$ cat src/rtl/pause_frame_gen.sv
// Purpose : builds a minimum-length 802.3x PAUSE/XON frame byte stream on request.
// Latency : first byte valid one enabled cycle after pause_req is captured in IDLE.
// Backpressure: a byte advances only when tx_valid & tx_ready & clk_en; otherwise all outputs hold.
//
// Ports:
//   clk, rstn        - single clock, asynchronous active-low reset
//   clk_en           - clock enable; every register advances only when high
//   pause_req        - level request for one PAUSE frame (sampled in IDLE only)
//   pause_quanta     - pause time for the frame, 0 = XON
//   mac_sa           - station source address, [47:40] sent first
//   tx_ready         - downstream accepts the current byte
//   tx_data/tx_valid - byte stream, tx_sof/tx_eof mark first/last byte
//   pause_ack        - single-cycle pulse in the DONE state after the last byte
//   busy             - high whenever the FSM is not IDLE
module pause_frame_gen #(
    parameter int MIN_LEN = 60
) (
    input  logic        clk,
    input  logic        rstn,
    input  logic        clk_en,
    input  logic        pause_req,
    input  logic [15:0] pause_quanta,
    input  logic [47:0] mac_sa,
    input  logic        tx_ready,
    output logic [7:0]  tx_data,
    output logic        tx_valid,
    output logic        tx_sof,
    output logic        tx_eof,
    output logic        pause_ack,
    output logic        busy
);

    typedef enum logic [2:0] {
        ST_IDLE = 3'b001,
        ST_SEND = 3'b010,
        ST_DONE = 3'b100
    } state_t;

    localparam logic [5:0] LAST_IDX = 6'(MIN_LEN - 1);

    state_t      state_q,  state_d;
    logic [5:0]  cnt_q,    cnt_d;
    logic [15:0] quanta_q, quanta_d;
    logic [47:0] sa_q,     sa_d;
    logic [7:0]  data_q,   data_d;
    logic        valid_q,  valid_d;
    logic        sof_q,    sof_d;
    logic        eof_q,    eof_d;
    logic        ack_q,    ack_d;
    logic        busy_q,   busy_d;

    // Frame content indexed by byte position; positions past the control
    // fields are zero padding up to MIN_LEN.
    function automatic logic [7:0] frame_byte(input logic [5:0]  idx,
                                              input logic [15:0] q,
                                              input logic [47:0] sa);
        logic [7:0] b;
        case (idx)
            6'd0:    b = 8'h01;
            6'd1:    b = 8'h80;
            6'd2:    b = 8'hC2;
            6'd3:    b = 8'h00;
            6'd4:    b = 8'h00;
            6'd5:    b = 8'h01;
            6'd6:    b = sa[47:40];
            6'd7:    b = sa[39:32];
            6'd8:    b = sa[31:24];
            6'd9:    b = sa[23:16];
            6'd10:   b = sa[15:8];
            6'd11:   b = sa[7:0];
            6'd12:   b = 8'h88;
            6'd13:   b = 8'h08;
            6'd14:   b = 8'h00;
            6'd15:   b = 8'h01;
            6'd16:   b = q[15:8];
            6'd17:   b = q[7:0];
            default: b = 8'h00;
        endcase
        return b;
    endfunction

    always_comb begin
        state_d  = state_q;
        cnt_d    = cnt_q;
        quanta_d = quanta_q;
        sa_d     = sa_q;
        case (state_q)
            ST_IDLE: begin
                if (pause_req) begin
                    quanta_d = pause_quanta;
                    sa_d     = mac_sa;
                    cnt_d    = 6'd0;
                    state_d  = ST_SEND;
                end
            end
            ST_SEND: begin
                if (valid_q && tx_ready) begin
                    // >= guards against a count that somehow overshot.
                    if (cnt_q >= LAST_IDX) begin
                        cnt_d   = 6'd0;
                        state_d = ST_DONE;
                    end else begin
                        cnt_d = cnt_q + 6'd1;
                    end
                end
            end
            ST_DONE: begin
                state_d = ST_IDLE;
            end
            default: begin
                state_d = ST_IDLE;
                cnt_d   = 6'd0;
            end
        endcase

        // Outputs are registered: derive them from the next state so they
        // line up with the state they describe.
        valid_d = (state_d == ST_SEND);
        sof_d   = valid_d && (cnt_d == 6'd0);
        eof_d   = valid_d && (cnt_d == LAST_IDX);
        data_d  = valid_d ? frame_byte(cnt_d, quanta_d, sa_d) : 8'h00;
        ack_d   = (state_d == ST_DONE);
        busy_d  = (state_d != ST_IDLE);
    end

    always_ff @(posedge clk or negedge rstn) begin
        if (!rstn) begin
            state_q  <= ST_IDLE;
            cnt_q    <= 6'd0;
            quanta_q <= 16'h0000;
            sa_q     <= 48'h0;
            data_q   <= 8'h00;
            valid_q  <= 1'b0;
            sof_q    <= 1'b0;
            eof_q    <= 1'b0;
            ack_q    <= 1'b0;
            busy_q   <= 1'b0;
        end else if (clk_en) begin
            state_q  <= state_d;
            cnt_q    <= cnt_d;
            quanta_q <= quanta_d;
            sa_q     <= sa_d;
            data_q   <= data_d;
            valid_q  <= valid_d;
            sof_q    <= sof_d;
            eof_q    <= eof_d;
            ack_q    <= ack_d;
            busy_q   <= busy_d;
        end
    end

    assign tx_data   = data_q;
    assign tx_valid  = valid_q;
    assign tx_sof    = sof_q;
    assign tx_eof    = eof_q;
    assign pause_ack = ack_q;
    assign busy      = busy_q;

endmodule

$ cat config.mk
export PLATFORM = asap7
export DESIGN_NAME = pause_frame_gen
export DESIGN_NICKNAME = d
export VERILOG_FILES = /design/src/rtl/pause_frame_gen.sv
export SDC_FILE = /design/constraint.sdc
export NUM_CORES = 1
export LEC_CHECK = 0
export BUFFER_PORTS_ARGS = -buffer_cell BUFx2_ASAP7_75t_R
export CORE_ASPECT_RATIO = 1.25
export CORE_UTILIZATION = 59
export CORNER = WC
export CTS_BUF_LIST = BUFx16f_ASAP7_75t_R
export DETAILED_ROUTE_END_ITERATION = 7
export HOLD_SLACK_MARGIN = 5.0
export PLACE_DENSITY = 0.83
export SLEW_MARGIN = 20
export SYNTH_ARGS = -nofsm -noshare
export SYNTH_HDL_FRONTEND = slang
export SYNTH_SLANG_ARGS = --single-unit
$ cat constraint.sdc
# times in ps, capacitances in fF
create_clock -name clk -period 630 [get_ports clk]
set_input_delay 31.5 -clock clk [delete_from_list [all_inputs] [get_ports clk]]
set_output_delay 31.5 -clock clk [all_outputs]
set_load 2 [all_outputs]
==> results of run 1 <==
[synth_stat cells, types with 2 or more instances]
| library cell | instances | area share [%] |
|---|---|---|
| NOR3x1 | 2 | 0.42 |
| AO32x1 | 15 | 2.3 |
| OR2x2 | 5 | 0.57 |
| OR3x1 | 7 | 0.80 |
| NAND2x1 | 39 | 4.4 |
| BUFx6f | 4 | 0.76 |
| AOI22x1 | 2 | 0.38 |
| OA211x2 | 28 | 4.2 |
| OA21x2 | 10 | 1.3 |
| OR4x2 | 2 | 0.30 |
| OAI22x1 | 3 | 0.57 |
| AO211x2 | 3 | 0.91 |
| OAI21x1 | 2 | 0.30 |
| AND4x1 | 5 | 0.66 |
| AO21x1 | 112 | 13 |
| AND2x2 | 12 | 1.4 |
| XNOR2x2 | 2 | 0.42 |
| INVx1 | 24 | 1.4 |
| AO22x1 | 4 | 0.68 |
| OR4x1 | 6 | 0.80 |
| AND4x2 | 7 | 1.1 |
| DFFASRHQNx1 | 84 | 41 |
| AO221x1 | 4 | 0.76 |
| AO222x2 | 3 | 0.68 |
| OR5x1 | 4 | 0.61 |
| NAND3x1 | 2 | 0.42 |
| AND3x1 | 14 | 1.6 |
| NOR2x1 | 104 | 12 |
| BUFx3 | 5 | 0.57 |
| BUFx2 | 32 | 3.0 |
[what timing repair did]
item	CTS	global route
hold buffers	63	3
setup buffers	0	0
endpoints found under the setup margin	0	2
hold endpoints to repair	63	9
[area by class of cell]
class | instances | area, µm²
repair buffers | 175 | 13.7
flip-flops and latches | 84 | 31.8
multi-input cells | 409 | 40.5
well taps | 92 | 2.68
clock inverters | 7 | 0.423
fillers | 629 | 29.2
clock buffers | 9 | 2.89
tie cells | 84 | 3.67
inverters | 26 | 1.20
[state kept, by name (all words and copies together), names as in the netlist]
| register | cells |
|---|---|
| busy | 1 |
| cnt_q | 6 |
| quanta_q | 16 |
| sa_q | 48 |
| state_q | 3 |
| tx_data | 8 |
| tx_eof | 1 |
| tx_sof | 1 |
[power by group through the flow]
stage	logic [mW]	clock network, mW	registers, mW
floorplan	0.219	0	0.233
global placement	0.249	0	0.236
detailed placement	0.254	0	0.238
CTS	0.261	0.129	0.237
global route	0.278	0.133	0.240
finish	0.267	0.130	0.237
[stage by stage]
stage	hold WS [ps]	total power, mW	setup slack (ps)	cell area [µm²]	std cells
6_report	24.0	0.634	20.0	96.9	886
5_1_grt	23.9	0.651	9.60	96.9	886
4_1_cts	6.15	0.628	23.0	95.9	880
3_5_place_dp	70.5	0.492	28.4	88.0	801
3_3_place_gp	69.8	0.485	39.1	88.0	801
2_1_floorplan	-11.3	0.452	50.7	80.6	644
[worst max-delay path by stage]
stage          depth (start not counted)  slack, ps                endpoint
2_1_floorplan                          9         51  tx_data[0]$_DFFE_PN0P_
3_3_place_gp                           9         39  tx_data[1]$_DFFE_PN0P_
3_5_place_dp                           9         28  tx_data[1]$_DFFE_PN0P_
4_1_cts                                9         23  tx_data[1]$_DFFE_PN0P_
5_1_grt                                8         10  tx_data[0]$_DFFE_PN0P_
6_report                               8         20  tx_data[0]$_DFFE_PN0P_
[cells by family after synthesis]
logic type                synth area share [%]
other                                   0.0569
buffers and inverters                     6.06
and+or+nand+nor                           25.9
AOI/OAI and AO/OA                         26.2
DFF                                       41.4
xor gates and xnor gates                 0.417
[placed cells by master (no fill, tap or decap), drive strengths merged, types with 2 or more instances in the layout]
cell type,Yosys,final
AO21,112,112
OR4,8,8
OR3,7,7
OA21,10,10
AO211,3,3
OAI21,2,2
AND3,15,15
INV,26,33
OR2,5,5
XNOR2,2,2
TIEHI,1,84
AND2,13,13
AOI22,2,2
NAND3,2,2
AND4,12,13
OA211,28,28
NOR2,105,105
DFFASRHQN,84,84
OAI22,3,3
AO222,3,3
AO32,15,15
BUF,42,184
AO221,4,4
AO22,4,4
OR5,4,4
AND5,2,2
NOR3,2,2
NAND2,39,39
[layer usage]
metal | global-route usage [%] | part of all wire, % | vias to the layer above
M4 | 2.83 | 12 | 80
M7 | 0 | 0 | -
M6 | 0 | 0 | 0
M1 | - | - | 2363
M2 | 26.8 | 31 | 3482
M3 | 27.5 | 52 | 524
M5 | 4.45 | 4.8 | 0
[worst min-delay path, stage by stage]
cell	delay, ps
BUFx2	23
BUFx2	28
AO21x1	31
==> results, run 1 <==
- The run finished with clean final reports.
- The post-synthesis instance area is 76.9 µm².
- Setup repair after global routing left no endpoint under its margin.
- For this run, the leading register cell type out of synthesis is DFFASRHQNx1.
- Once layout is complete, the utilization of the core stands at 76.8%.
- Across the run, the number of max-cap violations was 0.
- Once the floorplan was initialized, standard cells occupied 61.0% of the core.
- The die extent in y is 14.8 µm.
- The via-per-instance ratio is 7.28.
- The final max-slew violation count is 0.
- Relative to the synthesized area, the layout overhead comes to 25.9%.
- The transition at the pin with the smallest max-transition slack is 232 ps.
- For this design the total switching power over the nets is 222 µW.
- The first detailed-routing pass ran for 4 iterations.
- The worst hold path passes through 3 cells.
- The endpoint identified for the worst register-to-register timing path is tx_data[0]$_DFFE_PN0P_.
- For this run, design rule violations remaining after detail routing come to 0.
- In this run the worst path has a maximum fanout of 8.
- The async set-or-reset flop fraction in the synthesized netlist is 100%.
- The routed design uses 982 µm of M3 wire.
- The post-route M2 wirelength is 592 µm.
- Each instance of the synthesized netlist takes up on average 0.137 µm².
- Counting the buffers created by CTS gives 9.
- The routed wire length per instance is 2.13 µm.
- At the end of routability-driven placement, the weighted congestion stood at 0.616.
- The peak ir drop on the vdd network is 2550 µV.
- Entering global routing, the biggest net connects 91 pins.
- The top achievable clock speed is 1.64 GHz.
- For hold timing, the worst endpoint is quanta_q[1]$_DFFE_PN0P_.
- Detailed placement ended at an HPWL of 1340 µm.
- The data required time at the worst endpoint is 683 ps.
- The post-cts gate resize count is 0.
- The first-pass GRT wire length is 2910 µm.
- The die boundary width is 12.2 µm.
- The total power density per cell area is 6540 nW/µm².
- On the critical path the largest part of the delay comes from simple AND/OR/NAND/NOR gates.
- The sequential power share is 37.4%.
- The detail route stage leaves a number of antenna-violating nets equal to 0.
- The flop-to-flop setup slack is 20 ps.
- The type of destination of the critical path is a register.
- After layout, the worst path uses 96.8% of the clock period.
- The relative slew slack is 27.5%.
- The clock net sink count is 84.
- Counting flops and latches in the post-synthesis netlist gives 84.
- The start point of the critical path is state_q[0]$_DFFE_PN1P_.
- The worst reg-to-reg path cell count is 8.
- Net switching is 35.0% of the power.
- The slowest stage of the critical path belongs to the cell DFFASRHQNx1.
- The launch point of the worst hold path is pause_quanta[1].
- The share of the yosys chip area belonging to registers is 41.4%.
- The worst register-to-register path begins at state_q[0]$_DFFE_PN1P_.
- The count of mapped cells out of synthesis is 561.
- The clock tree buffer depth is 2.
- The die covers 180 µm².
- Of the cells placed in the final design, the portion with a size suffix greater than 1 is 34.1%.
- The number of unique standard cell types used by synthesis is 45.
- At the end of the flow, the number of nets in the layout was 858.
- The area of the placeable core is 126 µm².
- The number of primary I/O pins is 82.
- The count of buffer and inverter cells on the critical path is 1.
- The clock latency at the later pin of the worst-skew pair is 67 ps.
- The maximum level of the CTS H-tree is 3.
- The number of antenna diodes in the final layout is 0.
- The data arrival time of the critical path is 663 ps.
- The combinational cell fraction of total power is 42.1%.
- The CTS tree is done.
- The largest single stage delay on the critical path is 118 ps.
- The final number of hold-violating endpoints is 0.
- The number of design-rule violations left by the first detailed-router iteration is 183.
- The design internal power is 411 µW.
- The number of synthesis warnings is 1.
- Setup violations remaining at the end of the flow were counted as 0.
- The clock power share is 20.4%.
- The via count of the first global-routing pass is 6054.
- The worst setup path is of the register to register kind.
- The remaining global-route overflow is 0.
- The type of the most critical hold path is primary input to register.
- Clock skew on the completed layout was measured at 6.48 ps.
- The count of input and output buffers is 81.
- The routed length on M4 is 226 µm.
- The worst setup path is launched from a register.
- For this design the static power due to leakage is 978 nW.
- Setup total negative slack on the finished layout was measured at 0 ps.
- Row generation in the floorplan step produced 46 rows.
- The total track usage is 12.7%.
- Summed over all layers, the routed wires come to 1890 µm.
- Clock-pin slew was measured on the worst setup and hold paths at 18 ps.
- The clock tree root driver cell is BUFx16f.
- The time the worst path needs with I/O delays and setup is 610 ps.
- The signal on the critical path passes through BUFx2 > OR4x2 > AND2x4 > AO32x1 > AND4x2 > OA211x2 > OR5x1 > OA33x2.
- The detailed router placed 6449 vias in this run.
No activity file was read; power rests on OpenSTA's default activity.
==> inputs of run 2 (changes only) <==
--- a/config.mk
+++ b/config.mk
@@ -11,8 +11,11 @@
 export CORNER = WC
 export CTS_BUF_LIST = BUFx16f_ASAP7_75t_R
 export DETAILED_ROUTE_END_ITERATION = 7
+export GPL_ROUTABILITY_DRIVEN = 0
 export HOLD_SLACK_MARGIN = 5.0
+export MAX_ROUTING_LAYER = M5
 export PLACE_DENSITY = 0.83
+export REMOVE_ABC_BUFFERS = 1
 export SLEW_MARGIN = 20
 export SYNTH_ARGS = -nofsm -noshare
 export SYNTH_HDL_FRONTEND = slang
==> results, run 2 (synthesis gave the netlist of run 1 again) <==
- The run finished with clean final reports.
- The multi-input combinational cells in the finished layout cover a total of 40.4 µm².
- The H-tree was split into 3 levels.
- Summed over all layers, the global routing overflow is 0.
- The worst reg-to-reg path cell count is 8.
- The worst register-to-register path has a setup slack of 15 ps.
- The M2 capacity usage during global routing is 26.2%.
- In the global route stage, M4 resource usage came out at 2.85%.
- The final total power is 639 µW.
- The first-pass GRT wire length is 2890 µm.
- The register with the most flip-flops in the layout has 48 of them.
- The number of search-and-repair iterations in the first detailed-routing pass is 4.
- The total via count after detailed routing is 6434.
- At the worst endpoint, the required time is 684 ps.
- The sequential power share is 37.2%.
- The worst path uses 97.7% of the clock period.
- The aggregate routed wire length is 1810 µm.
- The worst flop-to-flop path startpoint is state_q[0]$_DFFE_PN1P_.
- The DRC violations left is 0.
- Counting along the longest clock path gives a buffer depth of 2.
- In this run the critical register-to-register path is captured at tx_data[0]$_DFFE_PN0P_.
- Dividing the detail-routed wire length by the instance count gives 2.05 µm.
- The area of the placeable core is 126 µm².
- The die is 14.8 µm tall.
- The number of failing setup endpoints in the final timing report is 0.
- The final max-slew violation count is 0.
- Along the worst path, the maximum fanout reaches 8.
- The full die area is 180 µm².
- The number of inserted diodes is 0.
- In this run, the clock network consumes 21.4% of the power.
- The switching power summed over all nets is 226 µW.
- The die boundary width is 12.2 µm.
- The commonest non-fill, non-tap cell in the layout is BUFx2.
- Per report_power, the combinational group accounts for 41.4% of the total.
- In the layout the commonest cells are 165 x BUFx2, 112 x AO21x1, 104 x NOR2x1.
- The via-per-instance ratio is 7.29.
- The final number of hold-violating endpoints is 0.
- From synthesis to final layout, the design area changed by 26.0%.
- Clock-pin slew was measured on the worst setup and hold paths at 17 ps.
- The CTS tree is done.
- At the pin with the least slew margin, the transition time is 214 ps.
- The total track usage is 16.2%.
- The number of design-rule violations left by the first detailed-router iteration is 221.
- The type of origin of the critical path is a register.
- The number of fill cells is 601.
- The capturing instance or port of the critical path is tx_data[0]$_DFFE_PN0P_.
- For the worst-skew pair, the clock arrives at the later sink with an insertion delay of 68 ps.
- The delay of the slowest critical-path stage is 125 ps.
- The initial standard-cell utilization of the core is 61.0%.
- Across the whole layout, storage elements account for 31.8 µm².
- The leakage power summed over all cells is 976 nW.
- Headroom to the max-slew limit came out at 33.2%.
- The layer carrying the most global-route usage is M3.
- The design internal power is 412 µW.
- Setup repair after global routing left no endpoint under its margin.
- The switching share of power is 35.4%.
- The clock net sink count is 84.
- In the final timing run, aggregate negative setup slack is 0 ps.
- Clock tree synthesis inserted a total of 9 buffers.
- Timing would allow up to 1.62 GHz.
- Tracing the worst setup path back leads to its startpoint at state_q[0]$_DFFE_PN1P_.
- Port buffering added 81 buffers.
- The tool flagged a number of max-cap violations equal to 0.
- Of the cells placed in the final design, the portion with a size suffix greater than 1 is 34.3%.
- The time the worst path needs with I/O delays and setup is 615 ps.
- STA classifies the critical path endpoint as a register.
- Entering global routing, the biggest net connects 82 pins.
- For this design, the slowest cell found on the critical path is DFFASRHQNx1.
- Detailed placement finished with a half-perimeter wire length of 1270 µm.
- During I/O placement, the number of pins put on the boundary was 82.
- The signal on the critical path passes through INVx1 > AND4x2 > OR3x1 > AO21x1 > AND3x1 > OA211x2 > OR5x1 > OA33x2.
- The final layout net count is 855.
- For the final database, setup skew stands at 5.74 ps.
- The via count of the first global-routing pass is 6052.
- VDD sags by at most 3650 µV.
- The number of core rows is 46.
- The count of nets left with antenna violations once routing finished came out at 0.
- CTS placed an instance of BUFx16f at the clock tree root.
- The total power density per cell area is 6590 nW/µm².
- The M3 track demand over resource is 27.5%.
- The register with the most flip-flops is sa_q.
- For the worst setup path, the data arrival time is 669 ps.
- In this run the worst hold path is classified as primary input to async pin.
- The critical path in this run is classified as register to register.
## run 2: critical path: cells and delay by family, from the launching register on
kind                   cells  cell delay (ps)
AND/OR/NAND/NOR            4              235
buffers and inverters      1               46
AO/OA/AOI/OAI              3              193
flip-flops                 1              125
## run 2: final cells by class
type | instances | area share (%)
well taps | 92 | 2.77
clock inverters | 7 | 0.857
tie cells | 84 | 3.79
repair buffers | 173 | 13.8
clock buffers | 9 | 2.98
multi-input cells | 408 | 41.7
inverters | 26 | 1.23
flip-flops and latches | 84 | 32.9
## run 2: how the worst min path moves through the flow
stage,end,cells after the start
after floorplan,state_q[0]$_DFFE_PN1P_,0
after global placement,sa_q[2]$_DFFE_PN0P_,2
after detailed placement,quanta_q[3]$_DFFE_PN0P_,2
after CTS,sa_q[2]$_DFFE_PN0P_,1
after global routing,state_q[0]$_DFFE_PN1P_,3
final,state_q[0]$_DFFE_PN1P_,3
## run 2: power groups by stage
stage          Sequential, mW  Clock [mW]  Combinational [mW]
2_1_floorplan           0.236           0               0.210
3_3_place_gp            0.237           0               0.248
3_5_place_dp            0.239           0               0.251
4_1_cts                 0.238       0.136               0.259
5_1_grt                 0.241       0.141               0.275
6_report                0.238       0.137               0.265
## run 2: timing repair
item,in CTS,in global routing
endpoints found under the hold margin,64,3
setup buffers,0,2
gates resized for setup,0,1
endpoints found under the setup margin,0,1
hold buffers,64,2
## run 2: metrics by stage
step | setup slack (ps) | instance area (µm²) | std cells | utilization (%) | hold WS, ps
4_1_cts | 11.0 | 96.0 | 877 | 76.1 | 19.0
5_1_grt | 1.72 | 96.9 | 883 | 76.9 | 15.9
6_report | 14.6 | 96.9 | 883 | 76.9 | 14.6
2_1_floorplan | -465 | 77.1 | 602 | - | -11.3
3_3_place_gp | 33.0 | 87.6 | 797 | 69.5 | 69.7
3_5_place_dp | 21.1 | 87.6 | 797 | 69.5 | 70.2
## run 2: routing by layer
metal | up-vias | routed length [µm] | share of wire [%]
M6 | 0 | 0 | 0
M7 | - | 0 | 0
M5 | 0 | 68 | 3.8
M1 | 2354 | - | -
M4 | 78 | 199 | 11
M2 | 3441 | 576 | 32
M3 | 561 | 966 | 53
==> inputs of run 3 (changes only) <==
--- a/config.mk
+++ b/config.mk
@@ -15,7 +15,6 @@
 export HOLD_SLACK_MARGIN = 5.0
 export MAX_ROUTING_LAYER = M5
 export PLACE_DENSITY = 0.83
-export REMOVE_ABC_BUFFERS = 1
 export SLEW_MARGIN = 20
 export SYNTH_ARGS = -nofsm -noshare
 export SYNTH_HDL_FRONTEND = slang
==> results, run 3 (synthesis gave the netlist of run 1 again) <==
- The library cells used most frequently in the layout, excluding fill and tap cells, are 164 x BUFx2, 112 x AO21x1, 104 x NOR2x1.
- The count of input and output buffers is 81.
- After detailed routing, the number of vias per cell comes to 7.26.
- The worst flop-to-flop path startpoint is state_q[0]$_DFFE_PN1P_.
- Registers take 31.8 µm².
- In this run the register-to-register setup slack is 16 ps.
- The clock latency at the later pin of the worst-skew pair is 66 ps.
- In this run the standard cell core region covers 126 µm².
- The data required time at the worst endpoint is 683 ps.
- The data arrival time of the critical path is 667 ps.
- STA classifies the critical path endpoint as a register.
- For the pin with the worst max-slew slack, the measured transition is 244 ps.
- The peak ir drop on the vdd network is 2600 µV.
- In the final layout, the share of cells above drive strength 1 is 34.2%.
- The clock tree root driver cell is BUFx16f.
- For this configuration, the core starts out at a cell density of 61.0%.
- The capture point of the worst reg-to-reg path is tx_data[0]$_DFFE_PN0P_.
- In the finished design, the share of the clock period the worst path needs comes to 97.4%.
- The die covers 180 µm².
- The number of cells after detailed placement is 801.
- In this run, CTS created clock tree buffers numbering 9.
- The register with the most flip-flops in the layout has 48 of them.
- The number of fill cells is 610.
- The flow ran to the end, and the final reports show no timing, DRC or antenna violations.
- CTS built an H-tree with a depth of 3.
- The register with the most flip-flops is sa_q.
- Across all layers, the routed design uses 6429 vias.
- The final total power is 635 µW.
- The area growth from synthesis to layout is 25.9%.
- The leakage power summed over all cells is 979 nW.
- The worst path in the final design needs a cycle of 614 ps, including I/O delays and setup.
- The via count of the first global-routing pass was 5951.
- The remaining global-route overflow is 0.
- The final number of hold-violating endpoints is 0.
- The type of origin of the critical path is a register.
- The final max-slew violation count came to 0.
- The CTS tree is done.
- The area of placed instances is 88.0 µm².
- The number of standard cells in the layout, taps in and fillers out is 885.
- No sink is reached through more buffers than the 2 on the longest clock path.
- The number of core rows is 46.
- The die is 14.8 µm tall.
- The number of search-and-repair iterations in the first detailed-routing pass is 6.
- Entering global routing, the biggest net connects 91 pins.
- Leaving out fill and tap cells, the most frequent cell in the layout is BUFx2.
- The type of the worst setup path is register to register.
- The DRC violations left is 0.
- 82 I/O pins were placed.
- The register clock-pin slew on the reported worst setup and hold paths is 17 ps.
- Detailed placement ended at an HPWL of 1340 µm.
- Max-cap violations in this run came to 0.
- After routing, the total negative slack on setup checks comes to 0 ps.
- For this run, the total global-route usage over all layers was measured as 16.4%.
- The start point of the critical path is state_q[0]$_DFFE_PN1P_.
- In this run the tightest slew margin relative to its limit is 23.8%.
- The number of design-rule violations left by the first detailed-router iteration is 196.
- The clock net sink count is 84.
- The number of cells on the worst reg-to-reg path is 8.
- 0 antenna diodes ended up in the layout.
- Setup repair after global routing left no endpoint under its margin.
- In the final layout, the multi-input gates occupy 40.5 µm².
- In this run the worst setup path terminates at tx_data[0]$_DFFE_PN0P_.
- The type of the most critical hold path is primary input to register.
- The final layout net count is 857.
- The first global-routing pass estimated 2930 µm of wire.
- Along the worst path, the maximum fanout reaches 8.
- The number of failing setup endpoints in the final timing report is 0.
- The top achievable clock speed is 1.63 GHz.
- Dividing the detail-routed wire length by the instance count gives 2.12 µm.
- The aggregate routed wire length is 1870 µm.
- The total power density per cell area is 6560 nW/µm².
- The worst clock skew is 5.42 ps.
- The number of nets still failing antenna checks after routing is 0.
- The finished cells cover 96.9 µm².
- The floorplan step set the die width to 12.2 µm.
- The post-cts gate resize count is 0.
- The worst hold margin is 6.45 ps.
run 3: worst min path at each step:
stage	startpoint	to	slack [ps]	cells after the start
floorplan	rstn	state_q[0]$_DFFE_PN1P_	-11	0
global placement	mac_sa[13]	sa_q[13]$_DFFE_PN0P_	70	2
detailed placement	mac_sa[24]	sa_q[24]$_DFFE_PN0P_	71	2
CTS	pause_quanta[6]	quanta_q[6]$_DFFE_PN0P_	5	2
global route	pause_quanta[9]	quanta_q[9]$_DFFE_PN0P_	5	2
finish	pause_quanta[9]	quanta_q[9]$_DFFE_PN0P_	6	2
run 3: per-layer routing:
layer	vias to the layer above	wire (µm)	part of all wire [%]	global-route usage, %
M1	2361	-	-	-
M2	3478	593	32	26.7
M3	510	968	52	27.7
M4	80	216	12	2.65
M5	0	94	5.0	4.34
M6	0	0	0	-
M7	-	0	0	-
run 3: report_power, final:
part	switching [mW]	total [mW]	internal (mW)
logic	0.125	0.266	0.141
registers	0.0456	0.237	0.191
clock network	0.0518	0.132	0.0799
total	0.222	0.635	0.412
run 3: area by class of cell:
cell class                 count  share of cell area [%]
multi-input combinational    409                    41.8
timing repair buffer         174                    14.0
clock inverter                 7                   0.527
clock buffer                   9                    2.98
tie                           84                    3.79
inverter                      26                    1.23
tap                           92                    2.77
sequential                    84                    32.9
run 3: worst max-delay path, stage by stage, from the launching register on:
cell and delay (ps):
DFFASRHQNx1 120, BUFx2 54, OR4x2 78, AND2x4 39
AO32x1 61, AND4x2 54, OA211x2 61, OR5x1 74
OA33x2 58
run 3: what timing repair did:
action | in CTS | in global routing
hold buffers | 62 | 3
setup buffers | 0 | 0
hold endpoints to repair | 62 | 9
endpoints found under the setup margin | 0 | 2
run 3: through the flow:
step / utilization [%] / setup WS, ps
after detailed placement: 69.8 / 25.0
final: 76.8 / 16.5
after CTS: 76.1 / 20.2
after global placement: 69.8 / 39.1
after global routing: 76.8 / 11.6
after floorplan: - / 50.7
